[src/rtl/rvfi_dii_sequencer.sv]
// RVFI-DII instruction-side sequencer: assembles 8-byte DII packets, buffers
// instructions, issues them to the core and runs the end-of-trace drain/reset/response handshake.
module rvfi_dii_sequencer #(
   parameter int unsigned FIFO_DEPTH = 8,
   parameter int unsigned RST_CYCLES = 4
) (
   input  logic        clk,
   input  logic        rst,
   input  logic        rx_valid,
   output logic        rx_ready,
   input  logic [7:0]  rx_data,
   output logic        instr_valid,
   input  logic        instr_ready,
   output logic [31:0] instr,
   input  logic        retire_valid,
   output logic        core_rst_n,
   output logic        halt,
   output logic        eot_valid,
   input  logic        eot_ready,
   output logic [15:0] eot_count,
   output logic [7:0]  bad_cmd_count
);

   localparam int unsigned AW = $clog2(FIFO_DEPTH);
   localparam int unsigned OW = AW + 2;
   localparam int unsigned CW = $clog2(RST_CYCLES + 1);

   typedef enum logic [1:0] {
      S_RESET = 2'd0,
      S_RUN   = 2'd1,
      S_DRAIN = 2'd2,
      S_RESP  = 2'd3
   } state_t;

   state_t          r_state;
   state_t          w_state_nxt;
   logic [CW-1:0]   r_rst_cnt;
   logic            r_resp_pending;

   logic [2:0]      r_byte_idx;
   logic [31:0]     r_insn;
   logic [7:0]      r_cmd;

   logic [31:0]     r_mem [FIFO_DEPTH];
   logic [AW:0]     r_wr_ptr;
   logic [AW:0]     r_rd_ptr;

   logic [OW-1:0]   r_outstanding;
   logic [15:0]     r_trace_count;
   logic [15:0]     r_eot_count;
   logic [7:0]      r_bad_cnt;

   logic            w_empty;
   logic            w_full;
   logic            w_run;
   logic            w_accept;
   logic            w_pkt_done;
   logic            w_push;
   logic            w_eot_cmd;
   logic            w_bad;
   logic            w_issue;
   logic            w_retire;
   logic            w_drain_done;
   logic            w_rst_exit;

   // FIFO status from wrap-bit pointers
   assign w_empty = (r_wr_ptr == r_rd_ptr);
   assign w_full  = (r_wr_ptr[AW] != r_rd_ptr[AW]) &&
                    (r_wr_ptr[AW-1:0] == r_rd_ptr[AW-1:0]);

   assign w_run      = (r_state == S_RUN);
   assign rx_ready   = w_run && !((r_byte_idx == 3'd7) && (r_cmd == 8'd1) && w_full);
   assign w_accept   = rx_valid && rx_ready;
   assign w_pkt_done = w_accept && (r_byte_idx == 3'd7);
   assign w_push     = w_pkt_done && (r_cmd == 8'd1);
   assign w_eot_cmd  = w_pkt_done && (r_cmd == 8'd0);
   assign w_bad      = w_pkt_done && (r_cmd != 8'd0) && (r_cmd != 8'd1);

   assign instr_valid = !w_empty && ((r_state == S_RUN) || (r_state == S_DRAIN));
   assign instr       = instr_valid ? r_mem[r_rd_ptr[AW-1:0]] : 32'h0;
   assign halt        = !instr_valid;

   assign w_issue      = instr_valid && instr_ready;
   assign w_retire     = retire_valid && (r_outstanding != '0);
   assign w_drain_done = (r_state == S_DRAIN) && w_empty &&
                         (r_outstanding == '0) && !w_issue;
   assign w_rst_exit   = (r_state == S_RESET) && (r_rst_cnt == CW'(1));

   assign eot_count     = r_eot_count;
   assign bad_cmd_count = r_bad_cnt;

   always_ff @(posedge clk) begin
      if (rst) r_state <= S_RESET;
      else     r_state <= w_state_nxt;
   end

   always_comb begin
      w_state_nxt = r_state;
      core_rst_n  = 1'b1;
      eot_valid   = 1'b0;
      case (r_state)
         S_RESET: begin
            core_rst_n = 1'b0;
            if (w_rst_exit) w_state_nxt = r_resp_pending ? S_RESP : S_RUN;
         end
         S_RUN: begin
            if (w_eot_cmd) w_state_nxt = S_DRAIN;
         end
         S_DRAIN: begin
            if (w_drain_done) w_state_nxt = S_RESET;
         end
         S_RESP: begin
            eot_valid = 1'b1;
            if (eot_ready) w_state_nxt = S_RUN;
         end
         default: w_state_nxt = S_RESET;
      endcase
   end

   // Core reset hold counter; reloaded on each drain completion
   always_ff @(posedge clk) begin
      if (rst || w_drain_done)
         r_rst_cnt <= CW'(RST_CYCLES);
      else if ((r_state == S_RESET) && (r_rst_cnt != '0))
         r_rst_cnt <= r_rst_cnt - CW'(1);
   end

   always_ff @(posedge clk) begin
      if (rst)
         r_resp_pending <= 1'b0;
      else if (w_eot_cmd)
         r_resp_pending <= 1'b1;
      else if ((r_state == S_RESP) && eot_ready)
         r_resp_pending <= 1'b0;
   end

   // Packet assembler: insn shifts in little-endian over bytes 0-3, cmd is byte 6
   always_ff @(posedge clk) begin
      if (rst) begin
         r_byte_idx <= 3'd0;
         r_insn     <= 32'h0;
         r_cmd      <= 8'h0;
      end else if (w_accept) begin
         r_byte_idx <= r_byte_idx + 3'd1;
         if (!r_byte_idx[2]) r_insn <= {rx_data, r_insn[31:8]};
         if (r_byte_idx == 3'd6) r_cmd <= rx_data;
      end
   end

   always_ff @(posedge clk) begin
      if (w_push) r_mem[r_wr_ptr[AW-1:0]] <= r_insn;
   end

   always_ff @(posedge clk) begin
      if (rst || w_rst_exit) begin
         r_wr_ptr <= '0;
         r_rd_ptr <= '0;
      end else begin
         if (w_push)  r_wr_ptr <= r_wr_ptr + (AW+1)'(1);
         if (w_issue) r_rd_ptr <= r_rd_ptr + (AW+1)'(1);
      end
   end

   // Issued-but-unretired tracking; a retire with nothing outstanding is dropped
   always_ff @(posedge clk) begin
      if (rst || w_rst_exit)
         r_outstanding <= '0;
      else if (w_issue && !w_retire)
         r_outstanding <= r_outstanding + OW'(1);
      else if (!w_issue && w_retire)
         r_outstanding <= r_outstanding - OW'(1);
   end

   always_ff @(posedge clk) begin
      if (rst)
         r_trace_count <= 16'h0;
      else if ((r_state == S_RESP) && eot_ready)
         r_trace_count <= 16'h0;
      else if (w_issue)
         r_trace_count <= r_trace_count + 16'd1;
   end

   always_ff @(posedge clk) begin
      if (rst)
         r_eot_count <= 16'h0;
      else if (w_rst_exit && r_resp_pending)
         r_eot_count <= r_trace_count;
   end

   always_ff @(posedge clk) begin
      if (rst)
         r_bad_cnt <= 8'h0;
      else if (w_bad && (r_bad_cnt != 8'hFF))
         r_bad_cnt <= r_bad_cnt + 8'd1;
   end

endmodule
[config.mk]
export PLATFORM = asap7
export DESIGN_NAME = rvfi_dii_sequencer
export DESIGN_NICKNAME = d
export VERILOG_FILES = /design/src/rtl/rvfi_dii_sequencer.sv
export SDC_FILE = /design/constraint.sdc
export NUM_CORES = 1
export LEC_CHECK = 0
export ABC_AREA = 1
export BUFFER_PORTS_ARGS = -buffer_cell BUFx2_ASAP7_75t_R
export CAP_MARGIN = 20
export CORE_MARGIN = 1
export CORE_UTILIZATION = 35
export CORNER = BC
export CTS_BUF_LIST = BUFx2_ASAP7_75t_R BUFx4_ASAP7_75t_R BUFx8_ASAP7_75t_R
export CTS_CLUSTER_DIAMETER = 25
export DETAILED_ROUTE_END_ITERATION = 12
export PLACE_DENSITY = 0.62
export REMOVE_ABC_BUFFERS = 1
export SYNTH_ARGS = -nofsm -noshare
export SYNTH_HDL_FRONTEND = slang
export SYNTH_SLANG_ARGS = --single-unit
[constraint.sdc]
# times in ps, capacitances in fF
create_clock -name clk -period 399 [get_ports clk]
set_clock_uncertainty 20 [all_clocks]
set_input_delay 59.85 -clock clk [delete_from_list [all_inputs] [get_ports clk]]
set_output_delay 59.85 -clock clk [all_outputs]
set_load 0.5 [all_outputs]
==> results.toml, run 1 <==
[sta]
timing.setup.tns_ps = 0
period_share_pct = 95.1
worst-slew-pin-transition_ps = 205
slew_headroom_pct = 36.1
hold_viol = 0
finalMaxSlewViolations = 0
setup_viol = 0
rsz0062_at_grt = "false"
layout_min_cycle_time_ps = 379
clock.fmax_ghz = 2.64

[drt]
drtPass1Iterations = 4
drcViolationCount = 0
totalWireLength_um = 6040
wl_m4_um = 591
ant_nets = 0
post_drt_wl_per_cell_um = 2.68
vias = 17800
drt-m2-wl_um = 2410
m3_length_um = 2920
drt_iter0_drc = 423
viasPerCell = 7.88

[worst_setup_path]
r2r-start = "r_byte_idx[2]"
crit_chain = "BUFx6f, AO21x1, AO21x1, AO21x1, AOI21x1, BUFx2"
start_kind = "flop"
worstPathRequired_ps = 319
crit_path_max_fanout = 128
worstReg2RegEnd = "r_mem[7][25]"
slowest_stage = "DFFHQNx2"
end_kind = "output port"
worstSetupEndpoint = "instr[15]"
cp.arrival_ps = 300
path_common_cell = "AO21x1"
reg2reg_depth = 11
r2r_slack_ps = 52
crit_type = "flop to output port"
cpPeakStageDelay_ps = 46

[cts]
cts_tree = "done"
insertion_delay_ps = 67
cts_resized = 0
cts_max_path_buffers = 3
cts_max_level = 2
path_clk_slew_ps = 12
cts.sinks = 361
root_buffer = "BUFx8"
cts-buffers-inserted = 43

[grt]
gr-total-overflow = 0
grt_pass1_wl_um = 9120
grt_pass1_vias = 16300
grtUsageTotal_pct = 8.31
grt_max_degree = 129

[floorplan]
core_area_sq_um = 733
io_pins = 75
initial_core_util_pct = 35.3
dieArea_sq_um = 853
fp.dieH_um = 29.2
fp-row-count = 100
fp.dieW_um = 29.2

[logic_synthesis]
yosysMostFrequentCell = "AO21x1"
yosysTopAreaCellShare_pct = 40.6
synth-seq-area-share_pct = 40.6
ys.flop_type = "DFFHQNx1"
synth_seq_cells = 361
synth_top_area_cell = "DFFHQNx1"
avgSynthCellArea_sq_um = 0.130
ys_top_cells_by_area = "DFFHQNx1, AO21x1, OAI21x1"
async_flop_share_pct = 0
syn_area_sq_um = 259
ys_warn_count = 1
synth.distinct_cells = 35
synth_cells = 1989
synth_common_cells = "AO21x1, DFFHQNx1, OAI21x1"

[power_and_ir_drop]
power_mw = 3.03
power-per-cell-area_nw_per_um2 = 11100
vdd_ir_drop_max_uv = 3390
power_leakage_nw = 185

[worst_hold_path]
hold_path_class = "input pin to flop"

[placed_design]
place_congestion = 0.545
numPortBuffers = 74
dp_hpwl_um = 3640

[cells_and_area]
drive_gt1_share_pct = 15.6
diodes = 0
nNetsFinal = 1993
syn_to_final_growth_pct = 4.90
fill_cells = 3456

[flow_run]
cap_violations = 0

[status]
status = "finished clean"
[routing by layer]
metal	GRT usage, %	vias up	part of all wire [%]
M6	0	2	0
M3	16.8	1061	48
M1	-	6699	-
M2	20.6	9906	40
M7	0	-	0.017
M4	1.70	114	9.8
M5	1.30	2	1.9
[power breakdown]
group	switching, mW	internal [mW]	leakage (nW)
Combinational	0.193	0.139	125
Sequential	0.116	1.44	51.6
Clock	0.502	0.635	8.81
[timing repair]
action	CTS	global route
setup buffers	0	0
hold endpoints to repair	14	0
hold buffers	13	0
[cells in the final DEF (no fill, tap or decap), types with 2 or more instances in the layout]
master,count
INVx4,2
BUFx3,33
OA21x2,12
AND3x1,25
XOR2x1,2
INVx1,176
XOR2x2,3
AND4x1,3
INVx3,2
FAx1,2
AOI21x1,53
BUFx6f,15
NAND2x1,144
XNOR2x2,3
NAND2x2,8
OA211x2,49
BUFx2,104
OR4x1,14
AO21x1,527
NOR2x1,38
NOR2x2,5
AOI211x1,3
BUFx8,51
DFFHQNx2,2
INVx2,4
AND2x2,13
DFFHQNx1,359
OAI21x1,273
NAND3x2,3
NAND3x1,69
[worst min-delay path by stage]
stage,from,endpoint,slack (ps),cells past startpoint
after floorplan,r_cmd[1],r_cmd[1],15,1
after global placement,r_trace_count[14],r_trace_count[14],16,1
after detailed placement,r_cmd[1],r_cmd[1],17,1
after CTS,rx_data[6],r_cmd[6],0.2,4
after global routing,rx_data[6],r_cmd[6],1,4
final,rx_data[6],r_cmd[6],3,4
[area by class of cell]
type	instances	area [sq um]	area share, %
Sequential cell	361	105	38.7
Clock inverter	5	0.423	0.156
Clock buffer	68	10.2	3.74
Timing Repair Buffer	135	11.4	4.20
Tap cell	251	7.32	2.69
Multi-Input combinational cell	1256	129	47.5
Inverter	180	7.95	2.92
[state kept, by name, summed over array words and instances, names as in the netlist, named ones only]
signal and flops:
bad_cmd_count 8, eot_count 16, r_byte_idx 3, r_cmd 8
r_insn 32, r_mem 256, r_outstanding 5, r_rd_ptr 4
r_resp_pending 1, r_rst_cnt 3, r_state 2, r_trace_count 16
r_wr_ptr 4
[worst max-delay path: cells and delay by family (launching register included)]
family	cells	cell delay, ps
AO/OA/AOI/OAI	4	79
buffers and inverters	2	56
flip-flops	1	46
[kinds of logic after synthesis]
logic type	Yosys count	share of synthesized area, %
flip-flops	361	40.6
XOR/XNOR	8	0.506
AO/OA/AOI/OAI	920	35.5
AND/OR/NAND/NOR	326	13.7
buffers and inverters	372	9.52
adder cells (fa/ha/maj)	2	0.158
[metrics by stage]
stage / hold WS, ps / instances / instance area [sq um] / setup WS [ps] / utilization, %
after detailed placement: 16.8 / 2170 / 260 / 55.6 / 35.5
after global placement: 16.2 / 2170 / 260 / 59.3 / 35.5
after floorplan: 15.2 / 1797 / 242 / -652 / -
final: 3.30 / 2256 / 272 / 19.5 / 37.1
after global routing: 0.962 / 2256 / 272 / 13.0 / 37.1
after CTS: 0.151 / 2256 / 272 / 28.6 / 37.1
(Power assumes the default switching activity.)
==> run 2, diff against run 1 <==
ABC_AREA = unset   (was 1)
CORE_UTILIZATION = 38   (was 35)
PLACE_DENSITY = 0.66   (was 0.62)
==> run 2 against run 1 <==
Net effect: sequential share of layout area increased by 0.96 points; highest routed layer is now M5; final cell count shrank 2.3%; core utilization increased by 3.0 points; critical endpoint is now instr[4]; first-iteration DRC count down 0.24%; largest power group unchanged; power down 7.6%; combinational power fell by 49%; synthesized area shrank 2.0%; fmax down 1.2%; synthesized cell count down 2.3%.
==> results.toml, run 2 <==
[sta]
setup_viol = 0
layout_min_cycle_time_ps = 384
hold_viol = 0
finalMaxSlewViolations = 0
rsz0062_at_grt = "false"
period_share_pct = 96.3
fin_ws_ps = 14.8
clock.fmax_ghz = 2.60
slew_headroom_pct = 56.8
worst-slew-pin-transition_ps = 138
timing.setup.tns_ps = 0

[status]
status = "finished clean"

[worst_setup_path]
worstPathRequired_ps = 319
crit_chain = "BUFx3, OA211x2, OR3x1, AND3x1, BUFx2"
slowest_stage = "DFFHQNx3"
end_kind = "output port"
start_kind = "flop"
crit_type = "flop to output port"
crit_path_max_fanout = 34
cp.arrival_ps = 304
cpPeakStageDelay_ps = 78

[cts]
cts.sinks = 361
cts_setup_buffers = 0
cts_resized = 0
root_buffer = "BUFx8"
cts_max_path_buffers = 3
cts-buffers-inserted = 43
path_clk_slew_ps = 12
insertion_delay_ps = 65
cts_hold_buf = 10
cts_tree = "done"
cts_max_level = 2

[logic_synthesis]
synth_cells = 1944
synth_seq_cells = 361
ys_warn_count = 1
yosysMostFrequentCell = "DFFHQNx1"
synth_common_cells = "DFFHQNx1, AOI21x1, AND2x2"
ys.flop_type = "DFFHQNx1"
async_flop_share_pct = 0
synth-seq-area-share_pct = 41.4
yosysTopAreaCellShare_pct = 41.4
ys_top_cells_by_area = "DFFHQNx1, AOI21x1, AND2x2"
synth.distinct_cells = 39
syn_area_sq_um = 254
avgSynthCellArea_sq_um = 0.131
synth_top_area_cell = "DFFHQNx1"

[drt]
post_drt_wl_per_cell_um = 2.45
viasPerCell = 7.53
drcViolationCount = 0
drtPass1Iterations = 4
drt_iter0_drc = 422
totalWireLength_um = 5410
vias = 16600
ant_nets = 0

[cells_and_area]
nNetsFinal = 1950
syn_to_final_growth_pct = 4.42
diodes = 0
largest_register_ffs = 256
finish.utilization_pct = 40.1
drive_gt1_share_pct = 34.5
layout_common_cells = "DFFHQNx1, AOI21x1, AND2x2"
stdcell_area_sq_um = 265
final_common_cell = "DFFHQNx1"

[grt]
gr-total-overflow = 0
grtUsageTotal_pct = 8.38
grt_max_degree = 65
grt_pass1_vias = 15200
grt_pass1_wl_um = 8220

[flow_run]
cap_violations = 0

[power_and_ir_drop]
vdd_ir_drop_max_uv = 3300
power-per-cell-area_nw_per_um2 = 10600
power_leakage_nw = 188

[placed_design]
place_congestion = 0.561
pre_cts_ws_ps = 63.2
numPortBuffers = 74
placed_area_sq_um = 254
dp_hpwl_um = 3160

[floorplan]
core_area_sq_um = 662
initial_core_util_pct = 38.4
fp-row-count = 95
dieArea_sq_um = 776
fp.dieW_um = 27.9
io_pins = 75
fp.dieH_um = 27.9

[worst_hold_path]
hold_path_class = "input pin to flop"
==> run 2: changes by cell type after synthesis, sizes merged, moves of 14 or more <==
cell and change:
AO21 -492, OAI21 -262, AND2 +261, AOI21 +239
OA211 +117, OR3 +81, NAND3 -70, AND3 +36
NOR2 -34, NAND2 +28, INV +18, BUF -17
OR5 +15, AND4 +14
==> run 2: per-layer routing <==
metal / share of wire, % / routed length, um / GRT usage (%)
M7: 0 / 0 / 0
M6: 0 / 0 / 0
M5: 2.7 / 146 / 1.80
M4: 9.6 / 520 / 2.12
M3: 48 / 2600 / 17.0
M2: 40 / 2140 / 19.9
==> run 2: worst paths after layout <==
| kind | endpoint | slack, ps | startpoint | cells past startpoint |
|---|---|---|---|---|
| setup / recovery | instr[4] | 15 | flop | 5 |
| hold / removal | r_insn[25] | 10 | rx_data[1] | 3 |
| setup reg to reg | r_outstanding[3] | 61 | r_wr_ptr[0] | 9 |
| hold reg to reg | r_trace_count[8] | 19 | r_trace_count[8] | 1 |
==> run 2: cell families after synthesis <==
logic type,share of synthesized area [%]
simple gates,23.5
compound gates,23.9
buf+inv,9.79
flops,41.4
xor+xnor,1.21
fa+ha+maj,0.161
==> run 2: power by group <==
group / internal, mW / switching (mW) / leakage (nW) / total (mW)
sequential: 1.41 / 0.0806 / 49.0 / 1.49
combinational: 0.0782 / 0.0910 / 130 / 0.169
clock: 0.638 / 0.503 / 8.93 / 1.14
total: 2.13 / 0.675 / 188 / 2.80
==> run 2: final cells by class <==
type / count / area (sq um)
timing repair buffer: 120 / 9.62
clock inverter: 9 / 0.642
multi-input combinational: 1210 / 124
sequential: 361 / 105
fill: 3117 / 397
clock buffer: 68 / 10.2
inverter: 198 / 8.70
tap: 238 / 6.94
==> run 2: per-stage QoR <==
stage | power (mW) | hold slack, ps | instances
after floorplan | 1.67 | 16.9 | 1769
after global placement | 1.70 | 18.4 | 2117
after detailed placement | 1.70 | 19.0 | 2117
after CTS | 2.81 | 6.26 | 2204
after global routing | 2.87 | 5.69 | 2204
final | 2.80 | 10.2 | 2204
==> run 2: worst max-delay path, delay by kind of cell (launching register included) <==
kind / cells / cell delay (ps)
DFF: 1 / 78
and+or+nand+nor: 2 / 35
buffers and inverters: 2 / 57
AOI/OAI and AO/OA: 1 / 40
==> run 3, diff against run 2 <==
PLACE_DENSITY = 0.68   (was 0.66)
clock period = 340 ps   (was 399 ps; I/O delays follow)
==> run 3 against run 2 <==
Net effect: critical path depth stayed put; via count is 1.5% higher; first-iteration DRC count is 16% lower; final cell count is 1.5% higher; worst setup slack worse by 14 ps; sequential share of layout area is 0.85 points lower; non-clock buffer count is 34 higher; cell area is 2.2% higher; largest cell class unchanged; register-to-register slack worse by 35 ps.
==> results.toml, run 3 (synthesized netlist as in run 2, its figures left out) <==
[worst_setup_path]
worstPathRequired_ps = 269
end_kind = "output port"
cpPeakStageDelay_ps = 66
cp.arrival_ps = 268
crit_cells = 5
crit_path_max_fanout = 40
cpLargestDelayFamily = "flip-flops"
crit_type = "flop to output port"
reg2reg_depth = 10
slowest_stage = "DFFHQNx3"
start_kind = "flop"
path_buf_inv = 2
crit_chain = "BUFx10, OA211x2, OR3x1, AND3x1, BUFx2"

[floorplan]
fp.dieW_um = 27.9
initial_core_util_pct = 38.4
io_pins = 75
fp-row-count = 95
fp.dieH_um = 27.9
core_area_sq_um = 662
dieArea_sq_um = 776

[placed_design]
placed_area_sq_um = 255
numPortBuffers = 74
dp_hpwl_um = 3190
place_congestion = 0.547
place_inst = 2125
pre_cts_ws_ps = 29.5

[sta]
setup_viol = 0
rsz0062_at_grt = "true"
period_share_pct = 99.7
slew_headroom_pct = 61.4
fin_ws_ps = 0.889
worst-slew-pin-transition_ps = 124
finalMaxSlewViolations = 0
hold_viol = 0
worst_hold_slack_ps = 3.63
layout_min_cycle_time_ps = 339
timing.setup.tns_ps = 0
clock.fmax_ghz = 2.95

[drt]
totalWireLength_um = 5480
vias = 16900
drt_iter0_drc = 354
viasPerCell = 7.54
drtPass1Iterations = 3
drcViolationCount = 0
post_drt_wl_per_cell_um = 2.45
ant_nets = 0

[worst_hold_path]
hold_depth = 3
hold_path_class = "input pin to flop"

[grt]
grtUsageTotal_pct = 8.40
grt_pass1_vias = 15200
grt_max_degree = 65
grt_pass1_wl_um = 8270
gr-total-overflow = 0

[cells_and_area]
layout_common_cells = "DFFHQNx1, AOI21x1, AND2x2"
final_common_cell = "DFFHQNx1"
nNetsFinal = 1984
final_cells = 2237
multiInputGateArea_sq_um = 124
largest_register_ffs = 256
stdcell_area_sq_um = 271
drive_gt1_share_pct = 35.8
register_area_sq_um = 105
syn_to_final_growth_pct = 6.75
diodes = 0
finish.utilization_pct = 40.9
fill_cells = 3072

[cts]
insertion_delay_ps = 65
path_clk_slew_ps = 12
cts-buffers-inserted = 43
cts_max_level = 2
root_buffer = "BUFx8"
cts_max_path_buffers = 3
cts_tree = "done"
cts.sinks = 361

[power_and_ir_drop]
power_leakage_nw = 198
power-per-cell-area_nw_per_um2 = 12400
power_mw = 3.36
vdd_ir_drop_max_uv = 3980

[flow_run]
cap_violations = 0

[status]
status = "finished clean"
==> run 3: path summary, 6_finish.rpt <==
check | start | end | slack (ps)
setup reg to reg | r_rd_ptr[1] | r_outstanding[3] | 26
setup / recovery | flop | instr[17] | 0.9
hold reg to reg | bad_cmd_count[2] | bad_cmd_count[2] | 19
hold / removal | rx_data[7] | r_cmd[7] | 4
==> run 3: area by class of cell <==
class | instances | share of cell area, %
Sequential cell | 361 | 38.9
Inverter | 198 | 3.22
Tap cell | 238 | 2.56
Multi-Input combinational cell | 1210 | 45.7
Clock inverter | 6 | 0.172
Timing Repair Buffer | 154 | 5.42
Clock buffer | 70 | 4.07
==> run 3: per-layer routing <==
| layer | track usage, % | routed length (um) | share of wire, % |
|---|---|---|---|
| M7 | 0 | 0 | 0 |
| M6 | 0 | 0 | 0 |
| M5 | 1.26 | 93 | 1.7 |
| M4 | 2.13 | 538 | 9.8 |
| M3 | 16.6 | 2600 | 47 |
| M2 | 20.9 | 2250 | 41 |
==> run 3: worst reg2reg max path, delay by kind of cell (launching register included) <==
kind,cells,stage delay (ps)
buffers and inverters,2,34
DFF,1,44
adders and majority gates,2,57
xor gates and xnor gates,1,24
and+or+nand+nor,3,78
AOI/OAI and AO/OA,2,47
==> run 3: power breakdown <==
group | switching [mW] | internal, mW | leakage (nW)
Clock | 0.589 | 0.819 | 9.68
Combinational | 0.111 | 0.0934 | 140
Sequential | 0.0939 | 1.65 | 49.1
==> run 3: timing repair <==
item                                    4_1_cts  5_1_grt
pin swaps                                     0       10
gates cloned                                  0        3
hold buffers                                 18        2
endpoints found under the setup margin       34       31
setup buffers                                 7        6
resized for setup                             7       18
endpoints found under the hold margin        21        2
